$ cat config.mk
export PLATFORM = ihp-sg13g2
export DESIGN_NAME = clarvi_load_assembler
export DESIGN_NICKNAME = d
export VERILOG_FILES = /design/src/rtl/clarvi_load_assembler_pkg.sv /design/src/rtl/clarvi_load_extend.sv /design/src/rtl/clarvi_load_assembler.sv
export SDC_FILE = /design/constraint.sdc
export NUM_CORES = 1
export LEC_CHECK = 0
export ABC_AREA = 1
export BUFFER_PORTS_ARGS = -buffer_cell sg13g2_buf_2
export CAP_MARGIN = 10
export CORE_AREA = 35 35 172 175
export CTS_BUF_LIST = sg13g2_buf_16
export CTS_CLUSTER_SIZE = 7
export DETAILED_ROUTE_END_ITERATION = 8
export DIE_AREA = 0 0 207 210
export HOLD_SLACK_MARGIN = 0.12
export PLACE_DENSITY = 0.71
export SLEW_MARGIN = 30
export SYNTH_ARGS = -nofsm -noshare
export SYNTH_HDL_FRONTEND = slang
export SYNTH_SLANG_ARGS = --single-unit
$ cat constraint.sdc
create_clock -name clock -period 1.7 [get_ports clock]
set_clock_uncertainty 0.05 [all_clocks]
set_input_delay 0.085 -clock clock [delete_from_list [all_inputs] [get_ports clock]]
set_output_delay 0.085 -clock clock [all_outputs]
set_load 0.01 [all_outputs]
$ cat src/rtl/clarvi_load_assembler_pkg.sv
// Shared load-path types for the clarvi byte-serial load assembler.
package clarvi_load_assembler_pkg;

    typedef enum logic [1:0] {
        B = 2'd0,
        H = 2'd1,
        W = 2'd2,
        D = 2'd3
    } mem_width_t;

    localparam int NUM_LOAD_PARTS = 8;

    typedef enum logic [1:0] {
        IDLE,
        COLLECT,
        DRAIN
    } load_asm_state_t;

    function automatic logic [3:0] load_bytes(input mem_width_t width);
        case (width)
            B:       return 4'd1;
            H:       return 4'd2;
            W:       return 4'd4;
            default: return 4'd8;
        endcase
    endfunction

endpackage

$ cat src/rtl/clarvi_load_extend.sv
// Combinational sign/zero extension of an assembled 8-byte load value.
module clarvi_load_extend
    import clarvi_load_assembler_pkg::*;
(
    input  logic [NUM_LOAD_PARTS-1:0][7:0] raw_bytes,
    input  mem_width_t                     width,
    input  logic                           is_unsigned,
    output logic [NUM_LOAD_PARTS-1:0][7:0] ext_bytes
);
    logic [3:0] num_bytes;
    logic [2:0] sign_idx;
    logic [7:0] fill;

    // Bytes beyond the load width take the fill byte; a D load keeps everything.
    always_comb begin
        num_bytes = load_bytes(width);
        sign_idx  = 3'(num_bytes - 4'd1);
        fill      = is_unsigned ? 8'h00 : {8{raw_bytes[sign_idx][7]}};
        for (int i = 0; i < NUM_LOAD_PARTS; i++) begin
            ext_bytes[i] = (4'(i) < num_bytes) ? raw_bytes[i] : fill;
        end
    end

endmodule

$ cat src/rtl/clarvi_load_assembler.sv
// Byte-serial load assembler: collects eight returned bytes, extends, drains to writeback.
// Optional macro CLARVI_LOAD_CHECK_EN adds a sticky part-order protocol checker on load_error.
module clarvi_load_assembler
    import clarvi_load_assembler_pkg::*;
#(
    parameter int NUM_PARTS = NUM_LOAD_PARTS,
    parameter int RD_WIDTH  = 5
) (
    input  logic                         clock,
    input  logic                         reset,
    input  logic                         stall,
    input  logic                         read_issue,
    input  logic [$clog2(NUM_PARTS)-1:0] issue_part,
    input  mem_width_t                   issue_width,
    input  logic                         issue_unsigned,
    input  logic [RD_WIDTH-1:0]          issue_rd,
    input  logic                         main_read_pending,
    input  logic [7:0]                   main_read_data,
    output logic                         load_busy,
    output logic                         wb_valid,
    output logic [$clog2(NUM_PARTS)-1:0] wb_part,
    output logic [7:0]                   wb_byte,
    output logic [RD_WIDTH-1:0]          wb_rd,
    output logic                         load_error
);
    localparam int                PART_W    = $clog2(NUM_PARTS);
    localparam logic [PART_W-1:0] LAST_PART = PART_W'(NUM_PARTS - 1);

    load_asm_state_t           state;
    logic [PART_W-1:0]         ret_part;
    logic [PART_W-1:0]         drain_cnt;
    logic [NUM_PARTS-1:0][7:0] data_buf;
    logic [NUM_PARTS-1:0][7:0] capture_buf;
    logic [NUM_PARTS-1:0][7:0] ext_buf;
    mem_width_t                ctx_width;
    logic                      ctx_unsigned;
    logic [RD_WIDTH-1:0]       ctx_rd;
    logic                      in_drain;

    // Extension must see the final byte arriving this cycle, not the stale slot.
    always_comb begin
        capture_buf           = data_buf;
        capture_buf[ret_part] = main_read_data;
    end

    clarvi_load_extend u_extend (
        .raw_bytes   (capture_buf),
        .width       (ctx_width),
        .is_unsigned (ctx_unsigned),
        .ext_bytes   (ext_buf)
    );

    always_ff @(posedge clock) begin
        if (reset) begin
            state        <= IDLE;
            ret_part     <= '0;
            drain_cnt    <= '0;
            data_buf     <= '0;
            ctx_width    <= B;
            ctx_unsigned <= 1'b0;
            ctx_rd       <= '0;
        end else begin
            if (read_issue && !stall) begin
                ret_part <= issue_part;
                if (issue_part == '0) begin
                    ctx_width    <= issue_width;
                    ctx_unsigned <= issue_unsigned;
                    ctx_rd       <= issue_rd;
                end
            end

            // Returns are captured regardless of stall; a return during DRAIN is dropped.
            case (state)
                IDLE: begin
                    if (main_read_pending) begin
                        data_buf[ret_part] <= main_read_data;
                        if (ret_part == '0) begin
                            state <= COLLECT;
                        end
                    end
                end
                COLLECT: begin
                    if (main_read_pending) begin
                        if (ret_part == LAST_PART) begin
                            data_buf  <= ext_buf;
                            drain_cnt <= '0;
                            state     <= DRAIN;
                        end else begin
                            data_buf[ret_part] <= main_read_data;
                        end
                    end
                end
                DRAIN: begin
                    if (!stall) begin
                        if (drain_cnt == LAST_PART) begin
                            drain_cnt <= '0;
                            state     <= IDLE;
                        end else begin
                            drain_cnt <= drain_cnt + 1'b1;
                        end
                    end
                end
                default: state <= IDLE;
            endcase
        end
    end

    assign in_drain  = (state == DRAIN);
    assign load_busy = in_drain && !((drain_cnt == LAST_PART) && !stall);
    assign wb_valid  = in_drain;
    assign wb_part   = in_drain ? drain_cnt : '0;
    assign wb_byte   = in_drain ? data_buf[drain_cnt] : 8'h00;
    assign wb_rd     = in_drain ? ctx_rd : '0;

`ifdef CLARVI_LOAD_CHECK_EN
    logic [PART_W-1:0] expected_part;

    // Expected part follows the observed one so a single gap raises one sticky error.
    always_ff @(posedge clock) begin
        if (reset) begin
            expected_part <= '0;
            load_error    <= 1'b0;
        end else if (main_read_pending) begin
            if (state == DRAIN) begin
                load_error <= 1'b1;
            end else begin
                expected_part <= ret_part + 1'b1;
                if ((ret_part != expected_part) || ((state == COLLECT) && (ret_part == '0))) begin
                    load_error <= 1'b1;
                end
            end
        end
    end
`else
    assign load_error = 1'b0;
`endif

endmodule

# --- After elaboration in Yosys (flattened, before gate mapping) ---
# Cells that the tools add are included.
classes:
  reduce_logical: 16
  mux: 36
  n_eq_ne: 12
  div_mod_pow: 0
  addsub: 2
  n_shift: 0
  multipliers: 0
  n_lt_le_gt_ge: 12
  n_bitwise: 0
ops:
  columns: ["op", "count"]
  rows:
  - ["64-bit 2-to-1 mux", 3]
  - ["64-bit case mux with 2 select lines", 1]
  - ["8-bit 2-to-1 mux", 13]
  - ["64-bit bitwise mux", 1]
  - ["8-bit binary-select mux with 3-bit select", 2]
  - ["8-bit demux with 3-bit select", 1]
  - ["3-bit by 4-bit < comparator with 1-bit output, first input constant", 4]
  - ["3-bit 2-to-1 mux", 5]
  - ["3-bit by 4-bit < comparator with 1-bit output, second input constant", 3]
  - ["2-bit 2-to-1 mux", 6]
  - ["4-bit case mux with 3 select lines", 1]
  - ["2-bit != test, second input constant", 5]
  - ["1-bit by 4-bit < comparator with 1-bit output, first input constant", 2]
  - ["2-bit by 4-bit < comparator with 1-bit output, first input constant", 2]
  - ["3-bit equality test, second input constant", 2]
  - ["3-bit logical NOT", 2]
  - ["2-bit case mux with 3 select lines", 1]
  - ["3-bit case mux with 2 select lines", 1]
  - ["6-bit AND reduction", 1]
  - ["5-bit 2-to-1 mux", 1]
  - ["2-bit by 1-bit equality test with 1-bit output, second input constant", 2]
  - ["2-bit equality test, second input constant", 2]
  - ["1-bit logical AND", 4]
  - ["2-bit logical NOT", 2]
  - ["other kinds (9)", 11]
word_totals:
  memories: 0
  word_cells: 92
  ramBits: 0
  mem_bits_ro: 0
  reg_bits: 80
  latchBits: 0

# --- Depth between registers and ports, before layout ---
# Gate-level depths: netlist of the first run.
logic_depth:
  ltp_word: 12
  depth_mapped: 13
  ltp_nobuf: 10

# --- Hierarchy ---
# A second synthesis of the first run with hierarchy kept.
unflattened:
  cells_unflattened: 908
  hier_area_um2: 11029.3
by_module_without_submodules:
  columns: ["module", "seq_area_each_um2", "cells_each", "instances", "area_per_inst_um2"]
  rows:
  - ["clarvi_load_assembler", 3919.1, 762, 1, 9846.3]
  - ["clarvi_load_extend", 0.0, 146, 1, 1183.0]

# --- Least setup slack after synthesis of the first run ---
# Ideal clock, no wire load.
synth_path:
  path_kind: "register to register"
  start: "reg ret_part[1]"
  end: "reg data_buf[30] (netlist bit)"
  synth_period_minus_slack_ns: 1.248
  path_stages_with_launch: 12
  slack_ns: 0.452
  required_time_ns: 1.528
  n_path_buf: 5
  t_arrival_ns: 1.076
  path_cell_list: "dfrbpq_1 -> buf_16 -> nand3_1 -> buf_4 -> nor2_2 -> nand2_2 -> buf_8 -> inv_1 -> nand3_1 -> buf_8 -> buf_8 -> a21oi_2"
synth_via:
  elab_chain_cells: 12
synth_rtl:
  columns: ["element", "line", "source"]
  rows:
  - ["start: declaration", "clarvi_load_assembler.sv:30", "logic [PART_W-1:0] ret_part;"]
  - ["start signal: assignment", "clarvi_load_assembler.sv:64", "ret_part <= issue_part;"]
  - ["3-bit by 4-bit < comparator with 1-bit output (not written as such) / 3-bit by 1-bit greater-or-equal comparator with 1-bit output (equally long branches)", "clarvi_load_assembler.sv:43, clarvi_load_assembler.sv:76, clarvi_load_assembler.sv:89", null]
  - ["1-bit logical AND (not written as such)", "clarvi_load_assembler.sv:43, clarvi_load_assembler.sv:76, clarvi_load_assembler.sv:89", null]
  - ["8-bit 2-to-1 mux (not written as such)", "clarvi_load_assembler.sv:43, clarvi_load_assembler.sv:76, clarvi_load_assembler.sv:89", null]
  - ["8-bit demux with 3-bit select", "clarvi_load_assembler.sv:43, clarvi_load_assembler.sv:76, clarvi_load_assembler.sv:89", null]
  - ["64-bit bitwise mux", "clarvi_load_assembler.sv:43, clarvi_load_assembler.sv:76, clarvi_load_assembler.sv:89", null]
  - ["8-bit binary-select mux with 3-bit select", "clarvi_load_extend.sv:18", "fill = is_unsigned ? 8'h00 : {8{raw_bytes[sign_idx][7]}};"]
  - ["8-bit 2-to-1 mux (not written as such)", "clarvi_load_extend.sv:18", null]
  - ["8-bit 2-to-1 mux", "clarvi_load_extend.sv:18", null]
  - ["8-bit 2-to-1 mux", "clarvi_load_extend.sv:20", "ext_bytes[i] = (4'(i) < num_bytes) ? raw_bytes[i] : fill;"]
  - ["64-bit 2-to-1 mux", "clarvi_load_assembler.sv:84", "if (ret_part == LAST_PART) begin"]
  - ["64-bit 2-to-1 mux", "clarvi_load_assembler.sv:83", "if (main_read_pending) begin"]
  - ["64-bit case mux with 2 select lines (*)", "clarvi_load_assembler.sv:73", "case (state)"]
  - ["end signal: indexed assignment", "clarvi_load_assembler.sv:76", "data_buf[ret_part] <= main_read_data;"]
  - ["end signal: assignment", "clarvi_load_assembler.sv:85", "data_buf <= ext_buf;"]
  - ["end signal: indexed assignment", "clarvi_load_assembler.sv:89", "data_buf[ret_part] <= main_read_data;"]
  - ["end: declaration", "clarvi_load_assembler.sv:32", "logic [NUM_PARTS-1:0][7:0] data_buf;"]
# Every way passes the cells marked *; elsewhere a longest branch is shown, timed or not. The select of a mux whose other input is x is not followed.
# A chain may end at the register's enable or synchronous reset.

# --- Final worst setup path of the first run ---
layout_path:
  start: "reg ret_part[0]"
  end: "reg data_buf[42] (netlist bit)"
# The elaborated chain is that of the path after synthesis.

==> results of run 1 <==
==> layer usage <==
layer / share of wire / wire [microns] / vias up
Metal1: - / - / 2212
Metal2: 0.54 / 10400 / 2015
Metal3: 0.42 / 8240 / 149
Metal4: 0.040 / 771 / 2
Metal5: 0.00057 / 11 / -
==> layout make-up <==
| class | count | area, sq um | share of cell area |
|---|---|---|---|
| tie | 81 | 588 | 0.0575 |
| multi-input combinational | 374 | 3580 | 0.351 |
| clock buffer | 17 | 771 | 0.0755 |
| timing repair buffer | 110 | 1050 | 0.103 |
| sequential | 80 | 3920 | 0.384 |
| inverter | 47 | 301 | 0.0295 |
==> repair_timing <==
| item | in CTS | in global routing |
|---|---|---|
| hold endpoints to repair | 18 | 0 |
| resized for setup | 0 | 2 |
| setup endpoints to repair | 0 | 9 |
| hold buffers | 18 | 0 |
| setup buffers | 0 | 1 |
==> where the power goes <==
part	internal (W)	switching [W]
clock network	0.00144	0.000599
registers	0.00264	0.0000290
logic	0.000100	0.000184
total	0.00418	0.000812
==> worst paths after layout <==
path	cells after the start	end	start
max reg2reg	9	data_buf[42]	ret_part[0]
max	9	data_buf[42]	ret_part[0]
min reg2reg	2	data_buf[4]	data_buf[4]
min	3	data_buf[26]	main_read_data[2]
==> stage by stage <==
| stage | hold WS, ns | area [sq um] |
|---|---|---|
| finish | 0.135 | 10200 |
| global route | 0.127 | 10200 |
| CTS | 0.123 | 10200 |
| detailed placement | 0.196 | 9140 |
| global placement | 0.197 | 9140 |
| floorplan | 0.0877 | 8960 |
==> cell usage after synthesis (2+ instances only) <==
library cell / instances
and2_1: 2
and3_1: 3
a221oi_1: 6
a22oi_1: 11
nor2_2: 11
buf_8: 7
nand2_2: 8
nand2b_1: 15
nand2_1: 20
inv_1: 36
o21ai_1: 94
nand3_1: 26
nor3_1: 2
nor2b_1: 2
buf_4: 6
or2_1: 4
buf_1: 23
inv_4: 3
nor2_1: 13
a21oi_1: 128
a21oi_2: 27
inv_2: 7
dfrbpq_1: 80
buf_2: 12
==> flip-flops by register name, indices dropped and copies added, names as in the netlist <==
register,flops
data_buf,64
ctx_rd,5
drain_cnt,3
ret_part,3
ctx_width,2
state,2
ctx_unsigned,1
==> worst max-delay path: cells and delay by family (launching register included) <==
| kind | cells | cell delay [ns] |
|---|---|---|
| and+or+nand+nor | 5 | 0.50 |
| DFF | 1 | 0.27 |
| AOI/OAI and AO/OA | 2 | 0.18 |
| buffers and inverters | 2 | 0.40 |
==> cells by family (layout without fill, tap and decap cells) <==
logic type	count (synthesis)	after routing	share of synthesized area
and+or+nand+nor	107	107	0.114
buffers and inverters	96	174	0.104
DFF	80	80	0.467
other	2	81	0.00173
AOI/OAI and AO/OA	267	267	0.313
==> key figures, run 1 <==
Placement
  – DP Wirelength: 14800 microns
  – Dpl ws: 0.167 ns
  – GPL Wtd Cong: 0.499
  – I/O Buffers: 41
  – Placed insts: between 600 and 700

Run
  – Max_cap viols: 0

Final layout
  – Commonest non-fill, non-tap cell in the layout: a21oi_1
  – ANT cells: 0
  – Most frequent cells in the layout: a21oi_1 (128), o21ai_1 (94), dfrbpq_1 (80), tiehi (80), buf_1 (50)
  – Util after Layout: 0.549
  – Final nets: 735
  – Fillers: 1065
  – Area Overhead vs Synth: 21.8%
  – Non-filler cells, final: 709
  – Layout cell share with drive strength beyond 1: 0.166

Floorplan
  – Die area: about 43000 sq um
  – IO Pins: between 40 and 50
  – Row count: 36
  – Starting density of the core: 0.451
  – Tap cell count: 0
  – Die H: between 200 and 250 microns
  – Core Area: around 19000 sq um
  – Die Wd: 207 microns

Timing
  – Worst relative slew slack: 0.861
  – Final min period: 1.53 ns
  – Final slew viol count: 0
  – Final hold violations: 0
  – Worst slew pin tran: 0.348 ns
  – Post-route setup slack: about 0.17 ns
  – RSZ-0062 raised after global routing: no
  – Final Cycle Share: 0.899
  – Max Freq: between 600 and 700 MHz
  – Final setup violation count: 0
  – Final TNS setup: 0 ns
  – Max-fanout violation count: 1

Run status
  – Failing checks: fanout limit
  – Status: complete, but fails checks

Global route
  – Metal3 usage: 0.0939
  – Grt total ovfl: 0
  – Pin count of the biggest net entering global routing: 17
  – Global-route wire length before repair: slightly below 30000 microns
  – Initial antenna violation count: 0
  – Tot GR Track Use: 0.0596
  – Grt Metal2 use: 0.149
  – Vias in the first global route: about 4400
  – GR Metal4 Demand/Resource: 0.00108
  – Global route hottest layer: Metal2

Drt
  – Residual DRC: 0
  – Vias/cell: approximately 6.2
  – Drt wl/cell: approximately 27 microns
  – Via count: between 4000 and 5000
  – Drt pass-1 iters: 4
  – DRT iter0 DRCs: 289
  – DRT antenna net count: 0
  – Final WL: 19400 microns

Clock network
  – CTS tree: done
  – CTS sink count: 80
  – Root Driver: buf_16
  – CTS Buf Count: 17
  – H-tree levels: 4
  – Clock Path Buffers: 2
  – Worst-skew pair later-pin latency: between 0.2 and 0.25 ns
  – Clock slew at reported path FFs: roughly 0.020 ns

Power and ir drop
  – Pwr Density: roughly 500 nW/um^2
  – Peak VDD IR: between 0.006 and 0.007 V
  – Leakage: roughly 580 nW
  – Tot Pwr: about 0.0050 W

Setup path
  – FF-to-FF setup slack: 0.17 ns
  – CP max stage cell: dfrbpq_1
  – Max incr delay on CP: about 0.27 ns
  – CP Capture Type: flip-flop
  – Startpoint Class: flip-flop
  – Crit-path cells: nand3_1, nand2_1, a21oi_2, nor2_2, nand2_2, nand3_1, buf_1, buf_1, a21oi_1
  – CP Data Required Time: about 1.7 ns
  – Critical-path maximum fanout: 8
  – Setup CP Type: reg2reg
  – Worst endpoint data arrival time: 1.57 ns

Min path
  – Worst min path class: in2reg

Synth
  – Post-synth top area share: 0.467
  – Yosys top cell by area: dfrbpq_1
  – Mapped Cells: roughly 550
  – Sequential share of the synthesized area: 0.467
  – Synth warn: 1
  – Cell area after synthesis: between 8000 and 9000 sq um
  – Number of distinct library cells after synthesis: 30
  – Synth Flop Type: dfrbpq_1
  – Yosys reg bits: 80
  – Avg Inst Size Synth: ~15 sq um
  – Top cells by area, synth: dfrbpq_1 (47%), a21oi_1 (14%), o21ai_1 (10%)
Power figures use the tool's default switching activity.
==> inputs of run 2 (changes only) <==
- ABC_AREA: 1 -> unset
- CORE_AREA: 35 35 172 175 -> 35 35 173 176
- DIE_AREA: 0 0 207 210 -> 0 0 208 211
==> run 2 against run 1 <==
- the run still ends with fanout limit unresolved
- core utilization up 1.6 points
- critical path depth shrank 1
- die area rose by 0.96%
- register-to-register slack got worse by 0.07 ns
- clock power barely moved
- design area rose by 3.7%
- synthesized cell count down 3.8%
- via count decreased by 0.48%
- sequential power decreased by 1%
- synthesized area is 1.8% higher
- routed wire length is 2.7% lower
- critical path type is now in2reg
- largest cell class unchanged
==> key figures, run 2 <==
Synth
  – Cell area after synthesis: 8540 sq um
  – Sequential share of the synthesized area: 0.459
  – Synth Flop Type: dfrbpq_1
  – Main combinational cell family by area after synthesis: simple AND/OR/NAND/NOR gates
  – Number of distinct library cells after synthesis: 34
  – Post-synth top cells: nand2_1 (88), dfrbpq_1 (80), a21oi_1 (52)
  – Yosys top cell by area: dfrbpq_1
  – Xor and xnor area share after synthesis: 0
  – Compound-Gate Fraction of Synth Area: 0.148
  – Top-count cell post-synth: nand2_1
  – Avg Inst Size Synth: approximately 16 sq um
  – Post-synth top area share: 0.459
  – Mux contribution to synthesized area: 0.0756
  – Top cells by area, synth: dfrbpq_1 (46%), nand2_1 (7.5%), mux4_1 (7.1%)
  – Synth warn: 1
  – Yosys reg bits: 80
  – Mapped Cells: about 530
  – Simple-Gate Fraction of Synth Area: 0.218

Global route
  – Vias in the first global route: about 4300
  – Global-route wire length before repair: just under 30000 microns
  – Pin count of the biggest net entering global routing: 17
  – Grt total ovfl: 0
  – Initial antenna violation count: 0
  – Tot GR Track Use: 0.0581

Clock network
  – Clock Path Buffers: 2
  – CTS Buf Count: 17
  – Clock slew at reported path FFs: about 0.020 ns
  – H-tree levels: 4
  – CTS sink count: 80
  – CTS tree: done
  – Worst-skew pair later-pin latency: between 0.2 and 0.25 ns
  – Root Driver: buf_16

Placement
  – GPL Wtd Cong: between 0.4 and 0.5
  – DP Wirelength: around 14000 microns
  – Placed insts: about 640
  – I/O Buffers: about 40

Setup path
  – Startpoint Class: input port
  – Reg-to-reg endpoint: data_buf[37]
  – CP Data Required Time: around 1.7 ns
  – Setup CP Type: in2reg
  – FF-to-FF setup slack: 0.10 ns
  – FF-to-FF path depth: 7
  – Critical-path maximum fanout: 8
  – CP Capture Type: flip-flop
  – Worst endpoint data arrival time: approximately 1.6 ns
  – Worst flop-to-flop path startpoint: ret_part[1]

Floorplan
  – Starting density of the core: 0.456
  – Core Area: between 15000 and 20000 sq um
  – Die area: 43900 sq um
  – Die H: about 210 microns
  – Row count: 36
  – Die Wd: 208 microns
  – IO Pins: 43
  – Tap cell count: 0

Timing
  – Final slew viol count: 0
  – Final TNS setup: 0 ns
  – Max Freq: 622 MHz
  – Final min period: between 1.5 and 2 ns
  – Max-fanout violation count: 1
  – Final hold violations: 0
  – Final hold slack: roughly 0.18 ns
  – Worst relative slew slack: 0.821
  – Final Cycle Share: 0.946
  – Worst slew pin tran: roughly 0.45 ns
  – Final setup violation count: 0
  – RSZ-0062 raised after global routing: no

Power and ir drop
  – Peak VDD IR: around 0.005 V
  – Leakage: 566 nW
  – Pwr Density: roughly 460 nW/um^2

Drt
  – Vias/cell: between 6 and 7
  – Via count: ~4400
  – Residual DRC: 0
  – Final WL: 18900 microns
  – Drt wl/cell: 27.2 microns
  – DRT iter0 DRCs: around 340
  – DRT antenna net count: 0
  – Drt pass-1 iters: 4

Final layout
  – Regs by FF count: data_buf (64), ctx_rd (5)
  – Area Overhead vs Synth: 24.0%
  – Non-filler cells, final: 695
  – Reg with most FFs: data_buf
  – Largest register FFs: 64
  – Final nets: 721
  – ANT cells: 0
  – Most frequent cells in the layout: nand2_1 (88), dfrbpq_1 (80), tiehi (80)
  – Layout cell share with drive strength beyond 1: 0.104
  – Commonest non-fill, non-tap cell in the layout: nand2_1

Run status
  – Failing checks: fanout limit
  – Status: complete, but fails checks

Min path
  – Hold Path Depth: 4
  – Worst min path class: in2reg
  – Hold Crit Endpoint: ret_part[1]
  – Hold Startpoint: read_issue

Run
  – Max_cap viols: 0
[run 2: final cells by class]
| type | instances | area, sq um |
|---|---|---|
| clock buffer | 17 | 771 |
| fill | 1038 | 8150 |
| inverter | 46 | 250 |
| multi-input combinational | 345 | 3770 |
| sequential | 80 | 3920 |
| tie | 81 | 588 |
| timing repair buffer | 126 | 1290 |
[run 2: repair_timing]
item,in CTS,in global routing
setup endpoints to repair,0,9
resized for setup,0,2
setup buffers,0,2
hold buffers,32,0
hold endpoints to repair,52,0
[run 2: kinds of logic after synthesis]
family / count (synthesis)
compound gates: 111
mux: 18
other cells: 2
buf+inv: 104
flops: 80
simple gates: 216
[run 2: where the power goes]
| group | total, W | switching (W) | internal (W) |
|---|---|---|---|
| logic | 0.000256 | 0.000145 | 0.000111 |
| registers | 0.00263 | 0.0000217 | 0.00261 |
| clock network | 0.00204 | 0.000596 | 0.00144 |
| total | 0.00492 | 0.000763 | 0.00416 |
[run 2: per-stage QoR]
stage                     utilization  power [W]  setup WS (ns)  cell area [sq um]
final                           0.565    0.00492         0.0916              10600
after global routing            0.565    0.00506        0.00238              10600
after CTS                       0.564    0.00494         0.0730              10600
after detailed placement        0.495    0.00286         0.0877               9270
after global placement          0.495    0.00286          0.174               9270
after floorplan                     -    0.00281          0.421               9110
[run 2: worst max-delay path by stage]
stage,from,end,slack [ns],cells after the start
after detailed placement,ret_part[2],data_buf[18],0.09,7
after global routing,ret_part[1],data_buf[37],0.002,7
final,stall,ctx_rd[3],0.09,8
after floorplan,ret_part[1],data_buf[46],0.42,8
after global placement,ret_part[2],data_buf[18],0.17,7
after CTS,ret_part[2],data_buf[29],0.07,7
[run 2: worst max-delay path: stages]
cell,delay (ns)
dlygate4sd3_1,0.36
buf_2,0.09
inv_1,0.05
nand2_1,0.14
nor4_2,0.33
nand2_1,0.12
dlygate4sd3_1,0.40
a21oi_1,0.07
[run 2: layer usage]
layer | share of wire | vias up | wire, microns | GRT usage
Metal1 | - | 2169 | - | -
Metal2 | 0.57 | 2031 | 10700 | 0.158
Metal3 | 0.39 | 157 | 7340 | 0.0817
Metal4 | 0.045 | 0 | 858 | 0.000196
Metal5 | 0 | - | 0 | 0
